**src/rtl/int_level_sched_if.sv**
```systemverilog
// Microcode/interrupt bus of the program-level scheduler.
// The slave side is the scheduler; the master side is the microprogram and interrupt sources.
interface int_level_sched_if #(
  parameter int NLEV = 16
);
  localparam int LW = $clog2(NLEV);

  logic [NLEV-1:0] WDATA;
  logic            LD_PID;
  logic            LD_PIE;
  logic [NLEV-1:0] PID_SET;
  logic            LVEXIT;
  logic            ION;
  logic            LVACK;
  logic [LW-1:0]   PIL;
  logic [NLEV-1:0] PID;
  logic [NLEV-1:0] PIE;
  logic            LVREQ;
  logic [LW-1:0]   NEWLVL;
  logic            BUSY;

  modport master (
    output WDATA, LD_PID, LD_PIE, PID_SET, LVEXIT, ION, LVACK,
    input  PIL, PID, PIE, LVREQ, NEWLVL, BUSY
  );

  modport slave (
    input  WDATA, LD_PID, LD_PIE, PID_SET, LVEXIT, ION, LVACK,
    output PIL, PID, PIE, LVREQ, NEWLVL, BUSY
  );
endinterface

```
**src/rtl/int_level_sched.sv**
```systemverilog
// Priority-interrupt level scheduler: PID/PIE/PIL registers, highest-level pick, req/ack switch.
// Request rises one edge after PID/PIE settle; holds LVREQ/NEWLVL until LVACK or ION drops.
module int_level_sched #(
  parameter int NLEV   = 16,
  parameter int SETTLE = 1
) (
  input  logic             clk,
  input  logic             MCL_n,
  int_level_sched_if.slave bus
);
  localparam int LW = $clog2(NLEV);

  typedef enum logic [1:0] {IDLE, REQ, SWITCH, SETL} state_t;

  state_t          state_q, state_d;
  logic [NLEV-1:0] pid_q, pid_d;
  logic [NLEV-1:0] pie_q, pie_d;
  logic [LW-1:0]   pil_q, pil_d;
  logic [LW-1:0]   newlvl_q, newlvl_d;
  logic [1:0]      cnt_q, cnt_d;
  logic [NLEV-1:0] act;
  logic [LW-1:0]   hp;

  // Set strobes are OR'd last so a hardware interrupt is never lost to a load or exit.
  always_comb begin
    pid_d = bus.LD_PID ? bus.WDATA : pid_q;
    if (bus.LVEXIT) pid_d[pil_q] = 1'b0;
    pid_d = pid_d | bus.PID_SET;
    pie_d = bus.LD_PIE ? bus.WDATA : pie_q;
  end

  always_comb begin
    act    = pid_q & pie_q;
    act[0] = 1'b1;
    hp     = '0;
    for (int i = 0; i < NLEV; i++) begin
      if (act[i]) hp = LW'(i);
    end
  end

  always_ff @(posedge clk or negedge MCL_n) begin
    if (!MCL_n) begin
      state_q  <= IDLE;
      pid_q    <= '0;
      pie_q    <= '0;
      pil_q    <= '0;
      newlvl_q <= '0;
      cnt_q    <= '0;
    end else begin
      state_q  <= state_d;
      pid_q    <= pid_d;
      pie_q    <= pie_d;
      pil_q    <= pil_d;
      newlvl_q <= newlvl_d;
      cnt_q    <= cnt_d;
    end
  end

  always_comb begin
    state_d  = state_q;
    pil_d    = pil_q;
    newlvl_d = newlvl_q;
    cnt_d    = cnt_q;
    unique case (state_q)
      IDLE: begin
        if (bus.ION && hp != pil_q) begin
          state_d  = REQ;
          newlvl_d = hp;
        end
      end
      REQ: begin
        // Dropping ION withdraws the request even if the ack arrives on the same edge.
        if (!bus.ION) begin
          state_d = IDLE;
        end else if (bus.LVACK) begin
          state_d = SWITCH;
          pil_d   = newlvl_q;
        end
      end
      SWITCH: begin
        cnt_d   = '0;
        state_d = (SETTLE > 0) ? SETL : IDLE;
      end
      SETL: begin
        cnt_d = cnt_q + 2'd1;
        if (int'(cnt_q) + 1 >= SETTLE) state_d = IDLE;
      end
      default: state_d = IDLE;
    endcase
  end

  always_comb begin
    bus.PIL    = pil_q;
    bus.PID    = pid_q;
    bus.PIE    = pie_q;
    bus.NEWLVL = newlvl_q;
    bus.LVREQ  = (state_q == REQ);
    bus.BUSY   = (state_q == SWITCH) || (state_q == SETL);
  end
endmodule

```
**src/flat_wrapper.sv**
```systemverilog
// flat-port wrapper written by rule: the top's interface ports become plain ports
module int_level_sched_flat 
#(
  parameter int NLEV   = 16,
  parameter int SETTLE = 1
)
  (clk, MCL_n, bus_WDATA, bus_LD_PID, bus_LD_PIE, bus_PID_SET, bus_LVEXIT, bus_ION, bus_LVACK, bus_PIL, bus_PID, bus_PIE, bus_LVREQ, bus_NEWLVL, bus_BUSY);
  int_level_sched_if #(.NLEV(NLEV)) bus_i ();
  input  logic clk;
  input  logic MCL_n;
  input wire logic [$bits(bus_i.WDATA)-1:0] bus_WDATA;
  input wire logic [$bits(bus_i.LD_PID)-1:0] bus_LD_PID;
  input wire logic [$bits(bus_i.LD_PIE)-1:0] bus_LD_PIE;
  input wire logic [$bits(bus_i.PID_SET)-1:0] bus_PID_SET;
  input wire logic [$bits(bus_i.LVEXIT)-1:0] bus_LVEXIT;
  input wire logic [$bits(bus_i.ION)-1:0] bus_ION;
  input wire logic [$bits(bus_i.LVACK)-1:0] bus_LVACK;
  output wire logic [$bits(bus_i.PIL)-1:0] bus_PIL;
  output wire logic [$bits(bus_i.PID)-1:0] bus_PID;
  output wire logic [$bits(bus_i.PIE)-1:0] bus_PIE;
  output wire logic [$bits(bus_i.LVREQ)-1:0] bus_LVREQ;
  output wire logic [$bits(bus_i.NEWLVL)-1:0] bus_NEWLVL;
  output wire logic [$bits(bus_i.BUSY)-1:0] bus_BUSY;
  assign bus_i.WDATA = bus_WDATA;
  assign bus_i.LD_PID = bus_LD_PID;
  assign bus_i.LD_PIE = bus_LD_PIE;
  assign bus_i.PID_SET = bus_PID_SET;
  assign bus_i.LVEXIT = bus_LVEXIT;
  assign bus_i.ION = bus_ION;
  assign bus_i.LVACK = bus_LVACK;
  assign bus_PIL = bus_i.PIL;
  assign bus_PID = bus_i.PID;
  assign bus_PIE = bus_i.PIE;
  assign bus_LVREQ = bus_i.LVREQ;
  assign bus_NEWLVL = bus_i.NEWLVL;
  assign bus_BUSY = bus_i.BUSY;
  int_level_sched #(.NLEV(NLEV), .SETTLE(SETTLE)) u_core (.clk(clk), .MCL_n(MCL_n), .bus(bus_i));
endmodule
```
**config.mk**
```make
export PLATFORM = asap7
export DESIGN_NAME = int_level_sched_flat
export DESIGN_NICKNAME = d
export VERILOG_FILES = /design/src/rtl/int_level_sched_if.sv /design/src/rtl/int_level_sched.sv /design/src/flat_wrapper.sv
export SDC_FILE = /design/constraint.sdc
export NUM_CORES = 1
export LEC_CHECK = 0
export BUFFER_PORTS_ARGS = -buffer_cell BUFx2_ASAP7_75t_R
export CAP_MARGIN = 20
export CORE_UTILIZATION = 45
export CORNER = WC
export CTS_CLUSTER_DIAMETER = 30
export DETAILED_ROUTE_END_ITERATION = 10
export PLACE_DENSITY_LB_ADDON = 0.3
export SKIP_LAST_GASP = 1
export SLEW_MARGIN = 0
export SYNTH_ARGS = -nofsm -noshare
export SYNTH_HDL_FRONTEND = slang
export SYNTH_SLANG_ARGS = --single-unit
```
**constraint.sdc**
```tcl
# times in ps, capacitances in fF
create_clock -name clk -period 700 [get_ports clk]
set_input_delay 140 -clock clk [delete_from_list [all_inputs] [get_ports clk]]
set_output_delay 140 -clock clk [all_outputs]
set_load 10 [all_outputs]
```
==> results of run 1 <==
## sequential cells by signal, indices dropped and copies added (netlist names)
register           count
u_core.bus.NEWLVL      4
u_core.state_q         2
u_core.bus.PIE        16
u_core.bus.PIL         4
u_core.bus.PID        16
## cell families after synthesis
| family | Yosys count |
|---|---|
| simple gates | 103 |
| compound gates | 85 |
| buf+inv | 59 |
| flops | 42 |
| xor+xnor | 1 |
| other cells | 1 |
## per-stage QoR
| step | worst slack, ps | util (%) | cells | hold WS [ps] | power [W] |
|---|---|---|---|---|---|
| after floorplan | 137.6 | - | 332 | 88.24 | 0.0001843 |
| after global placement | 204.0 | 57.05 | 467 | 96.17 | 0.0002030 |
| after detailed placement | 198.1 | 57.05 | 467 | 94.80 | 0.0002042 |
| after CTS | 189.3 | 58.10 | 475 | 67.54 | 0.0002371 |
| after global routing | 178.8 | 58.10 | 475 | 63.19 | 0.0002442 |
| final | 187.8 | 58.10 | 475 | 68.66 | 0.0002368 |
## layer usage
layer / track usage (%) / vias up / wire (um)
M7: 0 / - / 0
M6: 0 / 0 / 0
M5: 2.714 / 0 / 39
M4: 3.168 / 54 / 101
M3: 17.08 / 221 / 421
M2: 18.91 / 1623 / 305
M1: - / 1157 / -
## where the power goes
part	switching (W)	internal (W)
registers	0.0000171	0.0000627
clock network	0.0000181	0.0000156
logic	0.0000805	0.0000423
total	0.000116	0.000121
## critical path: stages, from the launching register on
cell and delay [ps]:
DFFASRHQNx1 128, NOR2x1 28, OR3x1 46, OA211x2 61
OR5x1 70, OA211x2 70, AO21x2 54, AOI22x1 23
## worst max-delay path by stage
stage	slack [ps]	start	end	depth (start not counted)
floorplan	138	u_core.bus.PID[3]	u_core.bus.NEWLVL[1]	8
detailed placement	198	u_core.bus.PID[6]	u_core.bus.NEWLVL[1]	7
CTS	189	u_core.bus.PID[6]	u_core.bus.NEWLVL[1]	7
finish	188	u_core.bus.PID[6]	u_core.bus.NEWLVL[2]	7
global placement	204	u_core.bus.PID[6]	u_core.bus.NEWLVL[1]	7
global route	179	u_core.bus.PID[6]	u_core.bus.NEWLVL[3]	7
## layout make-up
cell class,instances,area (sq um),share of cell area [%]
clock buffer,7,0.7727,1.645
tap,66,1.925,4.098
tie,42,1.837,3.912
timing repair buffer,81,5.905,12.57
sequential,42,15.92,33.90
multi-input combinational,189,18.46,39.30
clock inverter,1,0.07290,0.1552
inverter,47,2.070,4.409
## cell usage in the layout (no fill, tap or decap), drive strengths merged
| cell type | n |
|---|---|
| NAND3 | 1 |
| INV | 48 |
| AOI221 | 1 |
| AOI21 | 2 |
| OAI21 | 2 |
| AOI211 | 1 |
| AND3 | 11 |
| OR3 | 10 |
| AO21 | 50 |
| AO221 | 1 |
| XNOR2 | 1 |
| OR5 | 2 |
| NOR2 | 44 |
| DFFASRHQN | 42 |
| NAND2 | 23 |
| OA222 | 2 |
| OR4 | 3 |
| OA21 | 8 |
| BUF | 88 |
| AND2 | 5 |
| AND5 | 1 |
| AOI22 | 3 |
| OAI22 | 5 |
| OA22 | 5 |
| OA211 | 5 |
| TIEHI | 42 |
| OR2 | 2 |
| AND4 | 1 |
==> impl_metrics.tcl, run 1 <==
set metrics [dict create \
    slew_viol_final 0 \
    synth_xor_area_share_pct 0.4274 \
    place_area_sq_um 46.12 \
    synth_most_common_cell "AO21x1" \
    drc 0 \
    postCtsHoldBufs 0 \
    synth_cell_type_count 34 \
    timing.fmax_mhz 1952 \
    setup_viol 0 \
    place.gp.congestion 0.5425 \
    wire_per_inst_um 1.827 \
    ioPinCount 81 \
    syn_inst 291 \
    clk_pin_slew_ps 64 \
    num-fill-cells 480 \
    startpoint_type "flop" \
    layout-drive-gt1-share_pct 29.83 \
    first_global_vias 2823 \
    tightest_slew_ps 229.6 \
    final_hold_viol_count 0 \
    clock_path_buffers 2 \
    dieArea_sq_um 123.9 \
    cts_resized 0 \
    finalNetCount 447 \
    viasPerCell 6.432 \
    io_buffer_count 80 \
    clock-sinks 42 \
    peakVddDrop_mv 1.214 \
    grt_max_degree 33 \
    clock_latency_ps 84 \
    synth_ff_type "DFFASRHQNx1" \
    areaGrowthSynthToFinish_pct 25.14 \
    slew-limit-headroom_pct 28.23 \
    overflow 0 \
    synth_top_area_share_pct 42.42 \
    r2r_slack_ps 188 \
    yosysWarnings 1 \
    diodes 0 \
    synth_compound_area_share_pct 24.05 \
    hpwl_um 699.4 \
    power_leakage_nw 407.6 \
    antenna_left 0 \
    ys_ff_latch 42 \
    crit_type "reg -> reg" \
    synth_comb_area_leader "simple AND/OR/NAND/NOR gates" \
    cp.arrival_ps 562 \
    fin_setup_tns_ps 0 \
    synth_common_cells "AO21x1, INVx1, NOR2x1, DFFASRHQNx1, NAND2x1" \
    rows 33 \
    worstReg2RegEnd "u_core.bus.NEWLVL[2]" \
    drtIter0Drc 68 \
    die_h_um 11.13 \
    critPathCaptureType "flop" \
    rsz0062_at_grt "false" \
    syn_area_sq_um 37.53 \
    min_path_type "in -> async" \
    r2r_cells 7 \
    start_util_pct 46.43 \
    synth.top_cells.by_area "DFFASRHQNx1, AO21x1, NOR2x1" \
    yosys.area_share.simple_pct 24.71 \
    r2r-start "u_core.bus.PID[6]" \
    synth.avg_cell_area_sq_um 0.1290 \
    period_share_pct 73.17 \
    htreeDepth 2 \
    synthArstFlopShare_pct 100.0 \
    seq_area_frac_synth_pct 42.42 \
    skew_ps 11.08 \
    critPathMaxFanout 5 \
    synthAdderAreaFrac_pct 0 \
    fin_area_sq_um 46.96 \
    vias 3055 \
    status "completed" \
    core_area_sq_um 80.83 \
    first_pass_iters 3 \
    cts_tree "built" \
    period_minus_slack_ps 512.2 \
    die_w_um 11.13 \
    numCtsBuffers 5 \
    grt_pass1_wl_um 1347 \
    drv_cap 0 \
    cts-root-buf "BUFx2" \
    pwr_density_cell_nw_per_um2 5042 \
    cts_setup_buffers 0 \
    routed_wl_um 868 \
    crit_required_ps 750 \
    grt_use_total_pct 8.567 \
    synth_top_cell_by_area "DFFASRHQNx1" \
]
Power figures use the tool's default switching activity.
==> inputs of run 2 (changes only) <==
- ABC_AREA: unset -> 1
- clock period: 700 -> 456 ps (I/O delays scaled with it)
==> run 2 against run 1 <==
Global-route usage down 0.33 points. Non-clock buffer count rose by 62. The run now ends with negative setup slack unresolved. Worst hold slack lost 49 ps.
==> impl_metrics.tcl, run 2 <==
set metrics [dict create \
    status "complete, but fails checks" \
    violations "negative setup slack" \
    r2r_slack_ps -23 \
    slowest_stage "DFFASRHQNx1" \
    crit_type "reg -> reg" \
    core_area_sq_um 86.75 \
    syn_inst 322 \
    clock_path_buffers 2 \
    synth_cell_type_count 21 \
    io_buffer_count 80 \
    finalNetCount 542 \
    first_pass_iters 3 \
    startpoint_type "flop" \
    peakVddDrop_mv 2.035 \
    vias 3255 \
    hold_ws_ps 20.04 \
    setup_viol 6 \
    path_buf_inv 2 \
    drv_cap 0 \
    grt_pass1_wl_um 1434 \
    viasPerCell 5.691 \
    hpwl_um 720.8 \
    synth_most_common_cell "INVx1" \
    cts_tree "built" \
    final_hold_viol_count 0 \
    clock_latency_ps 82 \
    fin_cells 572 \
    synth.top_cells.by_area "DFFASRHQNx1, OAI21x1, INVx1" \
    tightest_slew_ps 217.7 \
    ioPinCount 81 \
    setup_ws_ps -23.02 \
    syn_area_sq_um 40.63 \
    cp_top_family "compound AO/OA/AOI/OAI gates" \
    areaGrowthSynthToFinish_pct 35.27 \
    clkPwrFrac_pct 10.9 \
    dp.cells 557 \
    power_leakage_nw 505.2 \
    p_switching_w 0.0001938 \
    drc 0 \
    final_cell_mix "BUFx2, INVx1, DFFASRHQNx1, TIEHIx1, OAI21x1" \
    period_minus_slack_ps 479.0 \
    layout-drive-gt1-share_pct 40.48 \
    pwr_density_cell_nw_per_um2 6820 \
    crit_required_ps 513 \
    path_common_cell "OAI21x1" \
    htreeDepth 2 \
    first_global_vias 3229 \
    synth_top_cell_by_area "DFFASRHQNx1" \
    yosysWarnings 1 \
    diodes 0 \
    final_common_cell "BUFx2" \
    min_path_type "in -> reg" \
    synth_top_area_share_pct 39.18 \
    dieArea_sq_um 132.3 \
    critPathMaxFanout 5 \
    drtIter0Drc 43 \
    numCtsBuffers 5 \
    path_cells "NOR2x2 > NOR2x2 > NAND3x1 > AOI21x1 > INVx2 > NAND2x1 > AOI21x1 > OAI21x1 > INVx1 > OAI21x1 > OAI21x1 > OAI21x1 > NAND2x1" \
    num-fill-cells 502 \
    rows 34 \
    routed_wl_um 869 \
    place_area_sq_um 53.73 \
    slew-limit-headroom_pct 31.97 \
    synth_ff_type "DFFASRHQNx1" \
    critPathCaptureType "flop" \
    synthArstFlopShare_pct 100.0 \
    synth.avg_cell_area_sq_um 0.1262 \
    timing.fmax_mhz 2088 \
    die_h_um 11.50 \
    finalPower_w 0.0003749 \
    start_util_pct 46.84 \
    ys_ff_latch 42 \
    place.gp.congestion 0.5381 \
    clock-sinks 42 \
    overflow 0 \
    rsz0062_at_grt "true" \
    wire_per_inst_um 1.519 \
    internal_power_w 0.0001806 \
    critical_path.max_stage_delay_ps 122 \
    clk_pin_slew_ps 63 \
    switching_share_pct 51.70 \
    skew_ps 8.281 \
    grt_max_degree 33 \
    cp.arrival_ps 536 \
    cts-root-buf "BUFx2" \
    fin_area_sq_um 54.97 \
    antenna_left 0 \
    fin_setup_tns_ps -123.5 \
    power.share.sequential_pct 29.6 \
    slew_viol_final 0 \
    p_comb_share_pct 59.5 \
    synth_common_cells "INVx1, DFFASRHQNx1, OAI21x1, NOR2x1, NAND2x1" \
    die_w_um 11.50 \
    grt_use_total_pct 8.242 \
    period_share_pct 105.0 \
    seq_area_frac_synth_pct 39.18 \
]
## run 2: per-stage QoR
step | util (%) | setup slack (ps)
4_1_cts | 63.11 | -22.99
3_3_place_gp | 61.93 | -2.393
5_1_grt | 63.36 | -45.33
3_5_place_dp | 61.93 | -14.50
6_report | 63.36 | -23.02
2_1_floorplan | - | -57.50
## run 2: worst register-to-register path, stage delays in order (launching register included)
cell and delay (ps):
DFFASRHQNx1 122, NOR2x2 31, NOR2x2 33, NAND3x1 27, AOI21x1 26, INVx2 18, NAND2x1 15, AOI21x1 22
OAI21x1 26, INVx1 23, OAI21x1 20, OAI21x1 43, OAI21x1 26, NAND2x1 22
## run 2: layer usage
layer,track usage (%),vias up,wire length [um]
M5,2.782,0,42
M1,-,1308,-
M4,2.630,47,80
M7,0,-,0
M6,0,0,0
M2,17.58,1733,311
M3,17.23,167,435
## run 2: kinds of logic (layout without fill, tap and decap cells)
group,Yosys count,count (layout),share of synthesized area [%]
and+or+nand+nor,105,105,26.98
buffers and inverters,88,229,11.05
AOI/OAI and AO/OA,85,85,22.25
DFF,42,42,39.18
other,1,42,0.1076
xor gates and xnor gates,1,1,0.4306
## run 2: worst paths after layout
| kind | end | depth (start not counted) | startpoint |
|---|---|---|---|
| min | u_core.bus.PID[10] | 3 | bus_PID_SET[10] |
| min reg2reg | u_core.bus.PIL[2] | 2 | u_core.bus.NEWLVL[2] |
| max reg2reg | u_core.bus.NEWLVL[2] | 13 | u_core.bus.PID[6] |
| min in group asynchronous | u_core.bus.PIL[0] | 1 | MCL_n |
| max | u_core.bus.NEWLVL[2] | 13 | u_core.bus.PID[6] |
| max in group asynchronous | u_core.bus.PIE[7] | 2 | MCL_n |
## run 2: repair_timing
action / CTS / global route
hold buffers: 0 / 0
setup buffers: 5 / 2
endpoints found under the setup margin: 7 / 7
gates cloned: 0 / 0
pin swaps: 1 / 2
resized for setup: 1 / 2
## run 2: area by class of cell
type / instances / area [sq um] / area share, %
inverter: 78 / 3.689 / 6.711
tap: 68 / 1.983 / 3.607
clock buffer: 6 / 0.4374 / 0.7958
clock inverter: 2 / 0.1604 / 0.2918
sequential: 42 / 15.92 / 28.97
tie: 42 / 1.837 / 3.342
multi-input combinational: 191 / 20.24 / 36.82
timing repair buffer: 143 / 10.70 / 19.47
## run 2: power groups by stage
| stage | sequential [W] | clock (W) | combinational [W] |
|---|---|---|---|
| after floorplan | 0.000113 | 0 | 0.000171 |
| after global placement | 0.000114 | 0 | 0.000217 |
| after detailed placement | 0.000115 | 0 | 0.000219 |
| after CTS | 0.000111 | 0.0000419 | 0.000223 |
| after global routing | 0.000112 | 0.0000448 | 0.000232 |
| final | 0.000111 | 0.0000410 | 0.000223 |
==> inputs of run 3 (changes only) <==
- CORE_UTILIZATION: 45 -> 40
- RECOVER_POWER: unset -> 50
- TNS_END_PERCENT: unset -> 100
==> run 3 against run 2 <==
Sequential power about the same. Critical path type unchanged. Utilization down 8.6 points. Maximum frequency down 0.21%. The run still ends with negative setup slack unresolved. Sequential cell count unchanged. Highest routed layer unchanged. First-iteration DRC count up 35%. Non-clock buffer count unchanged. Clock-buffer cell count unchanged. Combinational power about the same. Global-route usage down 0.49 points. Setup slack worse by 1.0 ps. Cell area about the same.
==> impl_metrics.tcl, run 3 (synthesis gave the netlist of run 2 again) <==
set metrics [dict create \
    clock_latency_ps 86 \
    layout-drive-gt1-share_pct 40.67 \
    first_pass_iters 2 \
    areaGrowthSynthToFinish_pct 35.34 \
    critPathCaptureType "flop" \
    place_area_sq_um 53.73 \
    dpl_worst_slack_ps -14.64 \
    overflow 0 \
    slew-limit-headroom_pct 29.65 \
    antenna_left 0 \
    min_path_type "in -> async" \
    startpoint_type "flop" \
    dieArea_sq_um 145.9 \
    postCtsHoldBufs 0 \
    power_leakage_nw 501.8 \
    slowest_stage "DFFASRHQNx1" \
    viasPerCell 5.536 \
    setup_viol 6 \
    critical_path.max_stage_delay_ps 112 \
    grt_util_m2_pct 15.84 \
    path_cells "NOR2x1 > INVx2 > NAND3x1 > AOI21x1 > INVx2 > NAND2x1 > AOI21x1 > OAI21x1 > INVx1 > OAI21x1 > OAI21x1 > OAI21x1 > NAND2x1" \
    hpwl_um 732.2 \
    crit_required_ps 512 \
    power.share.sequential_pct 29.5 \
    die_w_um 12.08 \
    rows 37 \
    io_buffer_count 80 \
    final_cell_mix "BUFx2, INVx1, DFFASRHQNx1, TIEHIx1, OAI21x1" \
    first_global_vias 3238 \
    status "complete, but fails checks" \
    seqCellArea_sq_um 15.92 \
    grt_max_degree 33 \
    drtIter0Drc 58 \
    timing.fmax_mhz 2083 \
    hold_ws_ps 9.221 \
    rsz0062_at_grt "true" \
    p_comb_share_pct 59.5 \
    die_h_um 12.08 \
    grt_use_total_pct 7.753 \
    critPathMaxFanout 4 \
    p_switching_w 0.0001947 \
    pwr_density_cell_nw_per_um2 6830 \
    fin_area_sq_um 55.00 \
    drv_cap 0 \
    start_util_pct 40.50 \
    wire_per_inst_um 1.555 \
    crit_type "reg -> reg" \
    internal_power_w 0.0001804 \
    ioPinCount 81 \
    peakVddDrop_mv 1.946 \
    place.gp.congestion 0.5238 \
    vias 3200 \
    fin_setup_tns_ps -124.8 \
    routed_wl_um 899 \
    clk_pin_slew_ps 66 \
    cp.arrival_ps 536 \
    num-fill-cells 619 \
    grt.busiest_layer "M3" \
    m4_usage_pct 2.675 \
    finalPower_w 0.0003756 \
    period_minus_slack_ps 480.0 \
    period_share_pct 105.3 \
    clock_path_buffers 2 \
    slew_viol_final 0 \
    grt_pass1_wl_um 1467 \
    path_common_cell "OAI21x1" \
    numCtsBuffers 5 \
    htreeDepth 2 \
    diodes 0 \
    violations "negative setup slack" \
    clock-sinks 42 \
    switching_share_pct 51.84 \
    drc 0 \
    multi_input_area_sq_um 20.24 \
    final_common_cell "BUFx2" \
    core_area_sq_um 100.3 \
    finalNetCount 542 \
    skew_ps 10.28 \
    final_hold_viol_count 0 \
    setup_ws_ps -24.04 \
    cts_tree "built" \
    tightest_slew_ps 225.1 \
    clkPwrFrac_pct 11.0 \
    cts-root-buf "BUFx2" \
    m3_usage_pct 16.56 \
]
[run 3: cell count changes in the layout (fill, tap and decap cells not counted)]
| cell | delta |
|---|---|
| BUFx6f | -2 |
| BUFx5 | -1 |
| INVx1 | -1 |
| INVx2 | +1 |
| BUFx2 | +1 |
| BUFx3 | +2 |
[run 3: per-layer routing]
metal | share of wire [%] | wire [um]
M6 | 0 | 0
M5 | 5.2 | 47
M4 | 7.3 | 66
M3 | 52 | 465
M7 | 0 | 0
M2 | 35 | 319
[run 3: timing repair]
| item | in CTS | in global routing |
|---|---|---|
| pin swaps | 3 | 6 |
| cloned | 0 | 0 |
| setup buffers | 5 | 3 |
| gates resized for setup | 0 | 4 |
| endpoints found under the setup margin | 7 | 8 |
[run 3: final timing paths]
kind                                           start              endpoint  slack, ps  cells after the start
worst max register to register     u_core.bus.PIE[7]  u_core.bus.NEWLVL[1]        -24                     13
max in group asynchronous                      MCL_n  u_core.bus.NEWLVL[0]        276                      2
worst min-delay path                           MCL_n     u_core.bus.PIE[0]          9                      1
worst min register to register  u_core.bus.NEWLVL[3]     u_core.bus.PIL[3]        104                      2
min in group clk                      bus_PID_SET[4]     u_core.bus.PID[4]         16                      3
worst max-delay path               u_core.bus.PIE[7]  u_core.bus.NEWLVL[1]        -24                     13
[run 3: power by group through the flow]
stage	logic (W)	registers (W)	clock network (W)
3_5_place_dp	0.000220	0.000115	0
5_1_grt	0.000234	0.000112	0.0000449
3_3_place_gp	0.000218	0.000114	0
4_1_cts	0.000224	0.000111	0.0000419
2_1_floorplan	0.000171	0.000113	0
6_report	0.000224	0.000111	0.0000413
[run 3: layout make-up]
type	instances	share of cell area, %
clock buffer	6	0.7953
clock inverter	2	0.2916
inverter	78	6.734
multi-input combinational	191	36.80
sequential	42	28.95
tap	74	3.924
tie	42	3.340
timing repair buffer	143	19.17
[run 3: metrics by stage]
step	util, %	cells
after floorplan	-	363
after global placement	53.55	562
after detailed placement	53.55	562
after CTS	54.50	575
after global routing	54.81	578
final	54.81	578
[run 3: critical path, delay by kind of cell (launching register included)]
family,cells,cell delay [ps]
AND/OR/NAND/NOR,4,111
AO/OA/AOI/OAI,6,160
flip-flops,1,112
buffers and inverters,3,64
